==> src/rtl/pipe_pkg.sv <==
`default_nettype none
// +----------------------------------------------------------------------------+
// | Package     : pipe_pkg                                                     |
// | Description : Shared pipeline constants: stage indices, default field      |
// |               widths and the per-stage control bundle.                     |
// | Revision    : 1.0 - initial release                                        |
// +----------------------------------------------------------------------------+
package pipe_pkg;

    // Stage register indices, youngest first
    localparam int ST_IF_ID   = 0;
    localparam int ST_ID_EXE  = 1;
    localparam int ST_EXE_MEM = 2;
    localparam int ST_MEM_WB  = 3;

    // Default field widths of the surrounding core
    localparam int PC_W   = 32;
    localparam int RN_W   = 5;
    localparam int ALUC_W = 3;

    // Default chain geometry
    localparam int DEF_DATA_W = 32;
    localparam int DEF_STAGES = 4;
    localparam int DEF_CNT_W  = 16;

    // Per-stage update controls, listed in priority order
    typedef struct packed {
        logic kill;
        logic hold;
        logic bub;
        logic ld;
    } stage_ctrl_t;

    // Build the control bundle; a plain load only happens when nothing
    // of higher priority applies.
    function automatic stage_ctrl_t stage_ctrl(input logic kill,
                                               input logic hold,
                                               input logic bub);
        stage_ctrl_t c;
        c.kill = kill;
        c.hold = hold;
        c.bub  = bub;
        c.ld   = ~(kill | hold | bub);
        return c;
    endfunction

endpackage
`default_nettype wire

==> src/rtl/pipe_reg_chain_if.sv <==
`default_nettype none
// +----------------------------------------------------------------------------+
// | Interface   : pipe_reg_chain_if                                            |
// | Description : Input offer, hazard requests and stage/output observation    |
// |               bus of the pipeline register chain. Counter signals exist    |
// |               only when PIPE_PERF_EN is defined.                           |
// | Revision    : 1.0 - initial release                                        |
// +----------------------------------------------------------------------------+
interface pipe_reg_chain_if
    import pipe_pkg::*;
#(
    parameter int DATA_W = DEF_DATA_W,
    parameter int STAGES = DEF_STAGES,
    parameter int CNT_W  = DEF_CNT_W
) ();

    logic                       in_valid;
    logic [DATA_W-1:0]          in_data;
    logic                       in_ready;
    logic [STAGES-1:0]          stall_req;
    logic [STAGES-1:0]          flush_req;
    logic [STAGES-1:0]          stage_valid;
    logic [STAGES*DATA_W-1:0]   stage_data;
    logic                       out_valid;
    logic [DATA_W-1:0]          out_data;
`ifdef PIPE_PERF_EN
    logic [CNT_W-1:0]           stall_cnt;
    logic [CNT_W-1:0]           flush_cnt;
`endif

`ifdef PIPE_PERF_EN
    modport master (
        output in_valid, in_data, stall_req, flush_req,
        input  in_ready, stage_valid, stage_data, out_valid, out_data,
        input  stall_cnt, flush_cnt
    );

    modport slave (
        input  in_valid, in_data, stall_req, flush_req,
        output in_ready, stage_valid, stage_data, out_valid, out_data,
        output stall_cnt, flush_cnt
    );
`else
    modport master (
        output in_valid, in_data, stall_req, flush_req,
        input  in_ready, stage_valid, stage_data, out_valid, out_data
    );

    modport slave (
        input  in_valid, in_data, stall_req, flush_req,
        output in_ready, stage_valid, stage_data, out_valid, out_data
    );
`endif

endinterface
`default_nettype wire

==> src/rtl/pipe_stage_reg.sv <==
`default_nettype none
// +----------------------------------------------------------------------------+
// | Module      : pipe_stage_reg                                               |
// | Description : One pipeline register (valid + payload) with kill, hold,    |
// |               bubble and load controls applied in that priority order.     |
// | Revision    : 1.0 - initial release                                        |
// +----------------------------------------------------------------------------+
module pipe_stage_reg #(
    parameter int DATA_W = 32
) (
    input  wire logic              clk,
    input  wire logic              rst_n,
    input  wire logic              i_ld,
    input  wire logic              i_hold,
    input  wire logic              i_kill,
    input  wire logic              i_bub,
    input  wire logic              i_valid,
    input  wire logic [DATA_W-1:0] i_data,
    output logic                   o_valid,
    output logic [DATA_W-1:0]      o_data
);

    logic              r_valid;
    logic [DATA_W-1:0] r_data;

    // Kill and bubble both leave an empty, zeroed slot; hold keeps contents
    always_ff @(posedge clk or negedge rst_n) begin
        if (!rst_n) begin
            r_valid <= 1'b0;
            r_data  <= '0;
        end else if (i_kill) begin
            r_valid <= 1'b0;
            r_data  <= '0;
        end else if (i_hold) begin
            r_valid <= r_valid;
            r_data  <= r_data;
        end else if (i_bub) begin
            r_valid <= 1'b0;
            r_data  <= '0;
        end else if (i_ld) begin
            r_valid <= i_valid;
            r_data  <= i_data;
        end
    end

    assign o_valid = r_valid;
    assign o_data  = r_data;

endmodule
`default_nettype wire

==> src/rtl/pipe_reg_chain.sv <==
`default_nettype none
// +----------------------------------------------------------------------------+
// | Module      : pipe_reg_chain                                               |
// | Description : Parametrised chain of pipeline registers (IF/ID .. MEM/WB)  |
// |               with per-stage stall and flush. Register 0 is the youngest. |
// |               Build option PIPE_PERF_EN adds saturating stall/flush cycle  |
// |               counters.                                                    |
// | Revision    : 1.0 - initial release                                        |
// +----------------------------------------------------------------------------+
module pipe_reg_chain
    import pipe_pkg::*;
#(
    parameter int DATA_W = DEF_DATA_W,
    parameter int STAGES = DEF_STAGES,
    parameter int CNT_W  = DEF_CNT_W
) (
    input  wire logic        clk,
    input  wire logic        rst_n,
    pipe_reg_chain_if.slave  bus
);

    logic [STAGES-1:0]          w_hold;
    logic [STAGES-1:0]          w_kill;
    logic [STAGES-1:0]          w_bub;
    stage_ctrl_t [STAGES-1:0]   w_ctrl;
    logic [STAGES-1:0]          w_valid;
    logic [STAGES*DATA_W-1:0]   w_data;

    // An older stall or flush reaches every younger stage, so each stage
    // looks at the OR of its own request and all requests above it.
    genvar k;
    generate
        for (k = 0; k < STAGES; k++) begin : g_stage
            logic              w_d_valid;
            logic [DATA_W-1:0] w_d_data;

            assign w_hold[k] = |bus.stall_req[STAGES-1:k];
            assign w_kill[k] = |bus.flush_req[STAGES-1:k];

            if (k == 0) begin : g_head
                // Offers without valid load a clean, zero-payload bubble
                assign w_bub[k]  = 1'b0;
                assign w_d_valid = bus.in_valid;
                assign w_d_data  = bus.in_valid ? bus.in_data : '0;
            end else begin : g_body
                // A stalled predecessor sends a bubble into this stage
                assign w_bub[k]  = bus.stall_req[k-1];
                assign w_d_valid = w_valid[k-1];
                assign w_d_data  = w_data[(k-1)*DATA_W +: DATA_W];
            end

            assign w_ctrl[k] = stage_ctrl(w_kill[k], w_hold[k], w_bub[k]);

            pipe_stage_reg #(
                .DATA_W (DATA_W)
            ) u_stage_reg (
                .clk     (clk),
                .rst_n   (rst_n),
                .i_ld    (w_ctrl[k].ld),
                .i_hold  (w_ctrl[k].hold),
                .i_kill  (w_ctrl[k].kill),
                .i_bub   (w_ctrl[k].bub),
                .i_valid (w_d_valid),
                .i_data  (w_d_data),
                .o_valid (w_valid[k]),
                .o_data  (w_data[k*DATA_W +: DATA_W])
            );
        end
    endgenerate

    // The only combinational output: register 0 accepts unless held or killed
    assign bus.in_ready    = ~w_hold[0] & ~w_kill[0];
    assign bus.stage_valid = w_valid;
    assign bus.stage_data  = w_data;
    assign bus.out_valid   = w_valid[STAGES-1];
    assign bus.out_data    = w_data[(STAGES-1)*DATA_W +: DATA_W];

`ifdef PIPE_PERF_EN
    localparam logic [CNT_W-1:0] c_CNT_MAX = '1;

    logic [CNT_W-1:0] r_stall_cnt;
    logic [CNT_W-1:0] r_flush_cnt;

    // Count cycles with any stall request, sticking at all-ones
    always_ff @(posedge clk or negedge rst_n) begin
        if (!rst_n) begin
            r_stall_cnt <= '0;
        end else if ((|bus.stall_req) && (r_stall_cnt != c_CNT_MAX)) begin
            r_stall_cnt <= r_stall_cnt + 1'b1;
        end
    end

    // Count cycles with any flush request, sticking at all-ones
    always_ff @(posedge clk or negedge rst_n) begin
        if (!rst_n) begin
            r_flush_cnt <= '0;
        end else if ((|bus.flush_req) && (r_flush_cnt != c_CNT_MAX)) begin
            r_flush_cnt <= r_flush_cnt + 1'b1;
        end
    end

    assign bus.stall_cnt = r_stall_cnt;
    assign bus.flush_cnt = r_flush_cnt;
`endif

endmodule
`default_nettype wire
==> src/flat_wrapper.sv <==
// flat-port wrapper written by rule: the top's interface ports become plain ports
module pipe_reg_chain_flat import pipe_pkg::*;
#(
    parameter int DATA_W = DEF_DATA_W,
    parameter int STAGES = DEF_STAGES,
    parameter int CNT_W  = DEF_CNT_W
)
  (clk, rst_n, bus_in_valid, bus_in_data, bus_stall_req, bus_flush_req, bus_in_ready, bus_stage_valid, bus_stage_data, bus_out_valid, bus_out_data);
  pipe_reg_chain_if #(.DATA_W(DATA_W), .STAGES(STAGES), .CNT_W(CNT_W)) bus_i ();
  input  wire logic clk;
  input  wire logic rst_n;
  input wire logic [$bits(bus_i.in_valid)-1:0] bus_in_valid;
  input wire logic [$bits(bus_i.in_data)-1:0] bus_in_data;
  input wire logic [$bits(bus_i.stall_req)-1:0] bus_stall_req;
  input wire logic [$bits(bus_i.flush_req)-1:0] bus_flush_req;
  output wire logic [$bits(bus_i.in_ready)-1:0] bus_in_ready;
  output wire logic [$bits(bus_i.stage_valid)-1:0] bus_stage_valid;
  output wire logic [$bits(bus_i.stage_data)-1:0] bus_stage_data;
  output wire logic [$bits(bus_i.out_valid)-1:0] bus_out_valid;
  output wire logic [$bits(bus_i.out_data)-1:0] bus_out_data;
  assign bus_i.in_valid = bus_in_valid;
  assign bus_i.in_data = bus_in_data;
  assign bus_i.stall_req = bus_stall_req;
  assign bus_i.flush_req = bus_flush_req;
  assign bus_in_ready = bus_i.in_ready;
  assign bus_stage_valid = bus_i.stage_valid;
  assign bus_stage_data = bus_i.stage_data;
  assign bus_out_valid = bus_i.out_valid;
  assign bus_out_data = bus_i.out_data;
  pipe_reg_chain #(.DATA_W(DATA_W), .STAGES(STAGES), .CNT_W(CNT_W)) u_core (.clk(clk), .rst_n(rst_n), .bus(bus_i));
endmodule
==> config.mk <==
export PLATFORM = asap7
export DESIGN_NAME = pipe_reg_chain_flat
export DESIGN_NICKNAME = d
export VERILOG_FILES = /design/src/rtl/pipe_pkg.sv /design/src/rtl/pipe_reg_chain_if.sv /design/src/rtl/pipe_stage_reg.sv /design/src/rtl/pipe_reg_chain.sv /design/src/flat_wrapper.sv
export SDC_FILE = /design/constraint.sdc
export NUM_CORES = 1
export LEC_CHECK = 0
export ABC_AREA = 1
export BUFFER_PORTS_ARGS = -buffer_cell BUFx2_ASAP7_75t_R
export CORE_UTILIZATION = 58
export CORNER = BC
export DETAILED_ROUTE_END_ITERATION = 12
export GPL_TIMING_DRIVEN = 0
export PLACE_DENSITY_LB_ADDON = 0.1
export SLEW_MARGIN = 5
export SYNTH_ARGS = -nofsm -noshare
export SYNTH_HDL_FRONTEND = slang
export SYNTH_SLANG_ARGS = --single-unit
==> constraint.sdc <==
# times in ps, capacitances in fF
create_clock -name clk -period 250 [get_ports clk]
set_input_delay 50 -clock clk [delete_from_list [all_inputs] [get_ports clk]]
set_output_delay 50 -clock clk [all_outputs]
set_load 5 [all_outputs]
==> results by group, run 1 <==
Outcome
  • Status: complete, no violations

Critical path
  • Reg-to-reg slack, setup: around 150 ps
  • Crit Path Max Fanout: 10
  • WS Path Type: input port to primary output
  • Worst Setup End Kind: primary output
  • Worst R2R Path Depth: 3
  • Critical path's largest stage delay: 27 ps
  • Nature of the critical path startpoint: input port
  • RR Endpoint: u_core.g_stage[1].u_stage_reg.o_data[29]
  • CP max-delay cell: BUFx3
  • RR Startpoint: u_core.g_stage[1].u_stage_reg.o_data[29]
  • CP Cell Sequence: BUFx2, NOR2x2, NAND2x2, NOR2x2, BUFx3, BUFx2
  • Crit path DAT: roughly 190 ps
  • WP data required: around 200 ps

Final layout
  • Final instance area: 128 um2
  • Share of cells above drive strength 1: 34.3%
  • Fin nets: 1062
  • Post-Layout Cell Count: about 1100
  • P&R area growth vs syn: 29.7%
  • Finished Core Util: between 70% and 80%
  • Fillcell total: between 900 and 1000
  • N_diodes: 0

Floorplan
  • Io pins: ~210
  • Initial Util: 58.6%
  • Die Ht: about 15 um
  • Core Box Area: approximately 170 um2
  • Chip width: 15.1 um
  • Die Footprint: about 230 um2
  • Cell Rows: 48

Routing
  • Initial drt markers: 91
  • M2 wire length: between 700 and 800 um
  • Total wire length: 2000 um
  • DR WL M4: 229 um
  • DRC violations left: 0
  • 1st-pass router iterations: 3
  • M3 Wirelength: ~970 um
  • Routed vias: 6845
  • Wire length per cell: 1.77 um
  • Antenna Nets Post-Route: 0
  • Via density: between 6 and 7

Clock network
  • Htree depth: 4
  • Post-CTS Setup Inserts: 0
  • Sink Count: roughly 130
  • Clock latency on the worst-skew pair: ~62 ps
  • Root buf cell: BUFx4
  • CTS Buf Count: 17
  • CTS Buffer Depth: 2
  • TritonCTS clock tree: built
  • Post_cts resized: 0
  • Clock transition at path regs: about 11 ps
  • Cts hold-fix bufs: 1

Timing
  • Worst slew pin tran: around 90 ps
  • Slew headroom: between 70 and 80%
  • Minimum clock period: between 200 and 250 ps
  • Fin. Hold Viols: 0
  • FMAX: roughly 4200 MHz
  • Final count of negative-setup-slack endpoints: 0
  • Final Worst Setup Slack: about 14 ps
  • Final setup TNS: 0 ps
  • Clock Skews: between 3 and 4 ps
  • Max Slew Vio Count: 0
  • Fin crit share: between 90% and 100%
  • RSZ-0062 raised after global routing: false
  • Hold WS: roughly 1.5 ps

Worst hold path
  • Hold WC Path Type: input port to async pin

Power
  • Tot Pwr: 1.38 mW
  • Pint: ~0.96 mW
  • Clk pwr share: 59.5%
  • Sw Share: 30.1%
  • Sequential share of power: a little under a third
  • P per Cell Area: around 11000 nW/um2
  • NetSw: 0.414 mW
  • Leak Pwr: between 60 and 70 nW
  • VDD IR-drop max: a little under 5000 uV
  • Combinational share of power: a little under a tenth

Place
  • IO Port Bufs: around 210
  • Post-DP HPWL: between 1500 and 2000 um
  • Gp weighted congestion: about 0.57
  • DP Area: 123 um2
  • Inst Count DP: roughly 1100
  • Setup Slack @ Placement: roughly 14 ps

Yosys
  • Mapped Cells: approximately 660
  • Share of the synthesized area in the top cell type: 50.7%
  • Largest area contributor in the netlist: DFFASRHQNx1
  • Register area share after synthesis: about half
  • Count of cell types in the netlist: 17
  • Syn avg cell area: 0.150 um2
  • Synthesized flop and latch total: between 100 and 150
  • Top cells by area, synth: DFFASRHQNx1 51%, NAND2x1 10%, OAI22x1 9.7%
  • Synth warnings: 1
  • Cell Area, Synth: approximately 99 um2

Global routing
  • Largest net degree at the start of global routing: 61
  • All-Layer GR Usage: a little over a tenth
  • Total grt overflow: 0
  • Number of global-route vias before repair: 6365
  • First-pass GRT wire length: about 3200 um

Run
  • Max-Cap Viols: 0
state kept, by name, summed over array words and instances (netlist names):
| register | cells |
|---|---|
| u_core.g_stage.u_stage_reg.o_data | 128 |
| u_core.g_stage.u_stage_reg.o_valid | 4 |
routing by layer:
metal | vias to the layer above | track usage (%)
M5 | 2 | 3.28
M6 | 0 | 0
M1 | 2585 | -
M2 | 3685 | 24.5
M7 | - | 0
M4 | 108 | 4.54
M3 | 465 | 21.6
cell type report:
| type | count | area, um2 | share of cell area [%] |
|---|---|---|---|
| flip-flops and latches | 132 | 50.0 | 39.1 |
| clock buffers | 25 | 4.48 | 3.49 |
| multi-input cells | 316 | 37.1 | 29.0 |
| well taps | 96 | 2.80 | 2.19 |
| repair buffers | 210 | 15.8 | 12.3 |
| tie cells | 132 | 5.77 | 4.51 |
| clock inverters | 6 | 0.510 | 0.398 |
| inverters | 137 | 6.02 | 4.70 |
| plain buffers | 73 | 5.57 | 4.35 |
cells by family (layout without fill, tap and decap cells):
family	count (synthesis)	in the layout	share of synthesized area, %
AO/OA/AOI/OAI	94	94	13.0
buffers and inverters	210	451	11.7
flip-flops	132	132	50.7
other	1	132	0.0443
AND/OR/NAND/NOR	222	222	24.5
how the worst max path moves through the flow:
stage | startpoint | end | slack [ps] | depth (start not counted)
floorplan | bus_stall_req[3] | bus_in_ready | 62 | 5
global placement | bus_stall_req[1] | bus_in_ready | 12 | 6
detailed placement | bus_stall_req[1] | bus_in_ready | 14 | 6
CTS | bus_stall_req[1] | bus_in_ready | 13 | 6
global route | bus_stall_req[1] | bus_in_ready | 7 | 6
finish | bus_stall_req[1] | bus_in_ready | 14 | 6
power groups by stage:
stage / logic (mW) / clock network (mW) / registers, mW
after floorplan: 0.0867 / 0 / 0.439
final: 0.130 / 0.820 / 0.429
after detailed placement: 0.129 / 0 / 0.439
after global placement: 0.124 / 0 / 0.439
after global routing: 0.137 / 0.848 / 0.428
after CTS: 0.129 / 0.823 / 0.429
critical path, delay by kind of cell:
| kind | cells | cell delay [ps] |
|---|---|---|
| buf+inv | 3 | 66 |
| simple gates | 3 | 65 |
cells in the final DEF, fill, tap and decap left out:
cell / Yosys / routed
OAI22x1: 66 / 66
NOR2x2: 3 / 3
NOR2x1: 9 / 9
AOI21x1: 27 / 27
BUFx2: 60 / 271
TIEHIx1: 1 / 132
BUFx4f: 2 / 2
DFFASRHQNx1: 132 / 132
INVx5: 0 / 1
INVx3: 0 / 2
BUFx8: 0 / 2
AND2x2: 32 / 32
BUFx3: 11 / 12
BUFx16f: 0 / 2
NOR3x1: 1 / 1
OAI21x1: 1 / 1
NAND2x2: 3 / 3
NAND2x1: 114 / 114
BUFx12: 0 / 2
BUFx10: 0 / 16
INVx1: 135 / 135
INVx2: 2 / 2
NAND3x1: 60 / 60
BUFx4: 0 / 1
INVx4: 0 / 3
cells in the mapped netlist, drive strengths merged:
| library cell | instances |
|---|---|
| DFFASRHQN | 132 |
| OAI22 | 66 |
| NOR3 | 1 |
| AND2 | 32 |
| NOR2 | 12 |
| TIEHI | 1 |
| AOI21 | 27 |
| BUF | 73 |
| NAND3 | 60 |
| INV | 137 |
| NAND2 | 117 |
| OAI21 | 1 |
Note: power is estimated with default switching activity, not from simulation.
==> run 2, diff against run 1 <==
--- a/config.mk
+++ b/config.mk
@@ -11,7 +11,7 @@
 export CORNER = BC
 export DETAILED_ROUTE_END_ITERATION = 12
 export GPL_TIMING_DRIVEN = 0
-export PLACE_DENSITY_LB_ADDON = 0.1
+export PLACE_DENSITY = 0.9
 export SLEW_MARGIN = 5
 export SYNTH_ARGS = -nofsm -noshare
 export SYNTH_HDL_FRONTEND = slang
==> run 2 against run 1 <==
  * Global-route usage down 0.21 points
  * Final area barely moved
  * Register-to-register slack barely moved
  * Clock-buffer cell count grew 3
  * Total power up 0.80%
  * Routed wire length shrank 1.5%
  * Largest cell class unchanged
  * Critical path depth unchanged
  * First-iteration DRC count rose by 70%
  * Clock skew is 0.16 ps higher
  * Largest power group unchanged
  * Sequential cell count unchanged
  * Worst setup slack improved by 0.57 ps
  * Critical path type unchanged
  * Clock power increased by 1%
==> results by group, run 2 (synthesis results as in run 1) <==
Outcome
  • Status: complete, no violations

Critical path
  • WS Path Type: input port to primary output
  • Crit path DAT: about 190 ps
  • Worst R2R Path Depth: 3
  • RR Endpoint: u_core.g_stage[1].u_stage_reg.o_data[8]
  • Crit Path Max Fanout: 10
  • Reg-to-reg slack, setup: between 150 and 200 ps
  • Critical path launch point: bus_stall_req[1]
  • WP data required: ~200 ps
  • Worst Setup End Kind: primary output
  • Nature of the critical path startpoint: input port
  • RR Startpoint: u_core.g_stage[0].u_stage_reg.o_data[8]

Timing
  • Final count of negative-setup-slack endpoints: 0
  • Worst slew pin tran: ~93 ps
  • Max Slew Vio Count: 0
  • FMAX: approximately 4200 MHz
  • Hold WS: roughly 5.2 ps
  • Fin. Hold Viols: 0
  • Slew headroom: 70.8%
  • Final setup TNS: 0 ps
  • RSZ-0062 raised after global routing: false
  • Clock Skews: 3.98 ps
  • Fin crit share: between 90% and 100%
  • Minimum clock period: about 240 ps

Final layout
  • Fin nets: around 1100
  • N_diodes: 0
  • P&R area growth vs syn: 29.8%
  • Max reg flops: roughly 130
  • Most frequent cells in the layout: 272 x BUFx2, 135 x INVx1, 132 x DFFASRHQNx1, 132 x TIEHIx1, 114 x NAND2x1
  • Commonest non-fill, non-tap cell in the layout: BUFx2
  • Share of cells above drive strength 1: roughly a third

Global routing
  • All-Layer GR Usage: between 10% and 20%
  • Total grt overflow: 0
  • First-pass GRT wire length: between 3000 and 4000 um
  • Number of global-route vias before repair: roughly 6300
  • Largest net degree at the start of global routing: 59

Floorplan
  • Chip width: between 15 and 20 um
  • Initial Util: around three fifths
  • Die Ht: around 15 um
  • Core Box Area: roughly 170 um2
  • Cell Rows: 48
  • Die Footprint: roughly 230 um2
  • Io pins: around 210

Routing
  • Antenna Nets Post-Route: 0
  • Total wire length: around 2000 um
  • 1st-pass router iterations: 4
  • Initial drt markers: roughly 160
  • DRC violations left: 0
  • Wire length per cell: between 1.5 and 2 um
  • M2 wire length: ~660 um
  • Routed vias: 6771
  • DR WL M4: around 210 um
  • M3 Wirelength: 1010 um
  • Via density: about 6

Power
  • VDD IR-drop max: 5730 uV
  • P per Cell Area: approximately 11000 nW/um2
  • Leak Pwr: 61.0 nW

Clock network
  • CTS Buffer Depth: 2
  • Root buf cell: BUFx4
  • Clock latency on the worst-skew pair: just over 60 ps
  • TritonCTS clock tree: built
  • Htree depth: 4
  • Sink Count: roughly 130
  • Clock transition at path regs: slightly above 10 ps
  • CTS Buf Count: 17

Place
  • Gp weighted congestion: about 0.57
  • Post-DP HPWL: ~1600 um
  • IO Port Bufs: around 210

Worst hold path
  • Hold WC Path Type: input port to async pin

Run
  • Max-Cap Viols: 0
run 2: cell count changes in the layout (fill, tap and decap cells not counted):
cell and delta:
BUFx8 +2, INVx4 -2, BUFx2 +1, INVx3 -1, INVx5 -1
run 2: stage by stage:
step / worst slack (ps) / cells / total power, mW / cell area [um2] / util (%)
after floorplan: 61.6 / 790 / 0.525 / 105 / -
after global placement: 13.0 / 1093 / 0.562 / 122 / 72.6
after detailed placement: 13.3 / 1095 / 0.567 / 123 / 73.0
after CTS: 12.8 / 1126 / 1.39 / 128 / 76.0
after global routing: 7.64 / 1126 / 1.43 / 128 / 76.0
final: 14.1 / 1126 / 1.39 / 128 / 76.0
run 2: worst max path at each step:
| stage | slack [ps] | to |
|---|---|---|
| detailed placement | 13 | bus_in_ready |
| global route | 8 | bus_in_ready |
| global placement | 13 | bus_in_ready |
| floorplan | 62 | bus_in_ready |
| finish | 14 | bus_in_ready |
| CTS | 13 | bus_in_ready |
run 2: timing repair:
| action | in CTS | in global routing |
|---|---|---|
| setup buffers | 0 | 0 |
| endpoints found under the setup margin | 0 | 0 |
| resized for setup | 0 | 0 |
| hold buffers | 1 | 0 |
| hold endpoints to repair | 19 | 0 |
run 2: area by class of cell:
type	count	area (um2)
sequential	132	50.0
fill	831	40.5
multi-input combinational	316	37.1
timing repair buffer	210	15.8
inverter	137	6.02
tie	132	5.77
buffer	73	5.57
clock buffer	28	4.90
tap	96	2.80
clock inverter	2	0.160
run 2: power by group:
group / switching [mW] / internal, mW / total, mW
Clock: 0.299 / 0.532 / 0.831
Sequential: 0.0000877 / 0.429 / 0.429
Combinational: 0.0949 / 0.0349 / 0.130
run 2: critical path, stage by stage:
cell and delay, ps:
BUFx2 15, NOR2x2 24, NAND2x2 22, NOR2x2 19, BUFx3 26, BUFx2 24
run 2: metal layers:
metal	share of wire, %	track usage (%)
M2	33	23.1
M3	51	22.1
M4	11	4.21
M5	4.4	3.24
M6	0	0
M7	0	0
==> run 3, diff against run 2 <==
--- a/config.mk
+++ b/config.mk
@@ -12,6 +12,7 @@
 export DETAILED_ROUTE_END_ITERATION = 12
 export GPL_TIMING_DRIVEN = 0
 export PLACE_DENSITY = 0.9
+export REMOVE_ABC_BUFFERS = 1
 export SLEW_MARGIN = 5
 export SYNTH_ARGS = -nofsm -noshare
 export SYNTH_HDL_FRONTEND = slang
==> run 3 against run 2 <==
  * Die area stayed put
  * Via count rose by 0.18%
  * Global-route usage up 0.91 points
  * Combinational power up 7%
  * Worst setup slack got worse by 4.0 ps
  * Utilization is 1.1 points lower
  * Clock power is 6.4% higher
  * Total power up 4.5%
  * Fmax shrank 1.7%
  * Clock-buffer cell count shrank 5
  * Sequential cell count stayed put
  * Worst hold slack got worse by 2.0 ps
  * Critical endpoint unchanged
  * Largest cell class unchanged
  * Largest power group unchanged
  * Highest routed layer unchanged
==> results by group, run 3 (synthesis results as in run 1) <==
Final layout
  • Share of cells above drive strength 1: between 30% and 40%
  • Fin nets: slightly above 1000
  • N_diodes: 0
  • Finished Core Util: between 70% and 80%
  • P&R area growth vs syn: 27.9%
  • Commonest non-fill, non-tap cell in the layout: BUFx2
  • Max reg flops: roughly 130
  • Fillcell total: around 770
  • Post-Layout Cell Count: roughly 1100
  • Final instance area: about 130 um2
  • Most frequent cells in the layout: 207 x BUFx2, 134 x INVx1, 132 x DFFASRHQNx1, 132 x TIEHIx1, 116 x NAND2x1

Place
  • Gp weighted congestion: roughly 0.57
  • IO Port Bufs: 208
  • Setup Slack @ Placement: -213 ps
  • DP Area: between 100 and 150 um2
  • Inst Count DP: 1032
  • Post-DP HPWL: between 1500 and 2000 um

Timing
  • Clock Skews: roughly 3.4 ps
  • Minimum clock period: approximately 240 ps
  • Final count of negative-setup-slack endpoints: 0
  • RSZ-0062 raised after global routing: false
  • Worst slew pin tran: 291 ps
  • Final Worst Setup Slack: about 10 ps
  • Hold WS: 3.18 ps
  • FMAX: about 4200 MHz
  • Fin. Hold Viols: 0
  • Max Slew Vio Count: 0
  • Slew headroom: under 10%
  • Final setup TNS: 0 ps
  • Fin crit share: 95.9%

Floorplan
  • Core Box Area: between 150 and 200 um2
  • Die Footprint: ~230 um2
  • Cell Rows: 48
  • Die Ht: 15.1 um
  • Chip width: between 15 and 20 um
  • Initial Util: just under 60%
  • Io pins: 209

Global routing
  • All-Layer GR Usage: a little under an eighth
  • Total grt overflow: 0
  • First-pass GRT wire length: about 3300 um
  • Number of global-route vias before repair: around 6300
  • Largest net degree at the start of global routing: 48

Clock network
  • CTS Buffer Depth: 2
  • CTS Buf Count: 17
  • Sink Count: 132
  • Root buf cell: BUFx4
  • TritonCTS clock tree: built
  • Clock latency on the worst-skew pair: ~61 ps
  • Clock transition at path regs: about 11 ps
  • Htree depth: 4

Critical path
  • Crit Path Max Fanout: 14
  • Reg-to-reg slack, setup: approximately 150 ps
  • Crit path DAT: ~190 ps
  • WS Path Type: input port to primary output
  • WP data required: 200 ps
  • Nature of the critical path startpoint: input port
  • Worst Setup End Kind: primary output

Power
  • P per Cell Area: about 11000 nW/um2
  • Tot Pwr: ~1.5 mW
  • VDD IR-drop max: between 6000 and 7000 uV
  • Leak Pwr: 60.2 nW

Routing
  • Via density: approximately 6.3
  • Wire length per cell: about 2.0 um
  • Total wire length: between 2000 and 2500 um
  • 1st-pass router iterations: 6
  • Initial drt markers: roughly 160
  • Routed vias: roughly 6800
  • Antenna Nets Post-Route: 0
  • DRC violations left: 0

Outcome
  • Status: complete, no violations

Worst hold path
  • Hold WC Path Type: input port to async pin

Run
  • Max-Cap Viols: 0
[run 3: cell types whose count changed in the layout (fill, tap and decap cells not counted), sizes merged]
cell / previous run / this run
INV: 139 / 146
NOR2: 12 / 14
NAND2: 117 / 119
BUF: 311 / 248
[run 3: layer usage]
| metal | up-vias | part of all wire [%] | GRT usage [%] | wire length, um |
|---|---|---|---|---|
| M1 | 2482 | - | - | - |
| M2 | 3620 | 32 | 23.8 | 669 |
| M3 | 533 | 52 | 25.2 | 1110 |
| M4 | 148 | 11 | 3.71 | 231 |
| M5 | 0 | 5.2 | 4.18 | 111 |
| M6 | 0 | 0 | 0 | 0 |
| M7 | - | 0 | 0 | 0 |
[run 3: worst paths after layout]
path	from	end	cells past startpoint
max in group asynchronous	rst_n	u_core.g_stage[0].u_stage_reg.o_data[6]	2
setup reg to reg	u_core.g_stage[0].u_stage_reg.o_data[24]	u_core.g_stage[1].u_stage_reg.o_data[24]	3
min in group clk	bus_in_data[14]	u_core.g_stage[0].u_stage_reg.o_data[14]	4
hold / removal	rst_n	u_core.g_stage[3].u_stage_reg.o_data[26]	1
setup / recovery	bus_stall_req[3]	bus_in_ready	7
hold reg to reg	u_core.g_stage[1].u_stage_reg.o_data[13]	u_core.g_stage[2].u_stage_reg.o_data[13]	1
[run 3: what timing repair did]
item | CTS | global route
cloned | 4 | 0
endpoints found under the hold margin | 0 | 0
setup buffers | 2 | 4
setup endpoints to repair | 35 | 1
pin swaps | 3 | 1
resized for setup | 1 | 0
hold buffers | 0 | 0
[run 3: report_power, final]
group	total (mW)	switching (mW)	internal, mW
Clock	0.884	0.336	0.548
Sequential	0.429	0.0000837	0.429
Combinational	0.139	0.0989	0.0396
Total	1.45	0.435	1.02
[run 3: critical path, cell delays in order]
cell and delay (ps):
BUFx2 18, NOR2x2 20, BUFx12f 21, BUFx12f 17, NAND2x2 15, NOR2x2 16, BUFx2 23
[run 3: final cells by class]
cell class	count	area, um2	share of cell area, %
Clock buffer	23	4.71	3.73
Clock inverter	9	0.744	0.589
Inverter	137	6.04	4.78
Multi-Input combinational cell	320	37.5	29.7
Sequential cell	132	50.0	39.6
Tap cell	96	2.80	2.22
Tie cell	132	5.77	4.57
Timing Repair Buffer	225	18.7	14.8
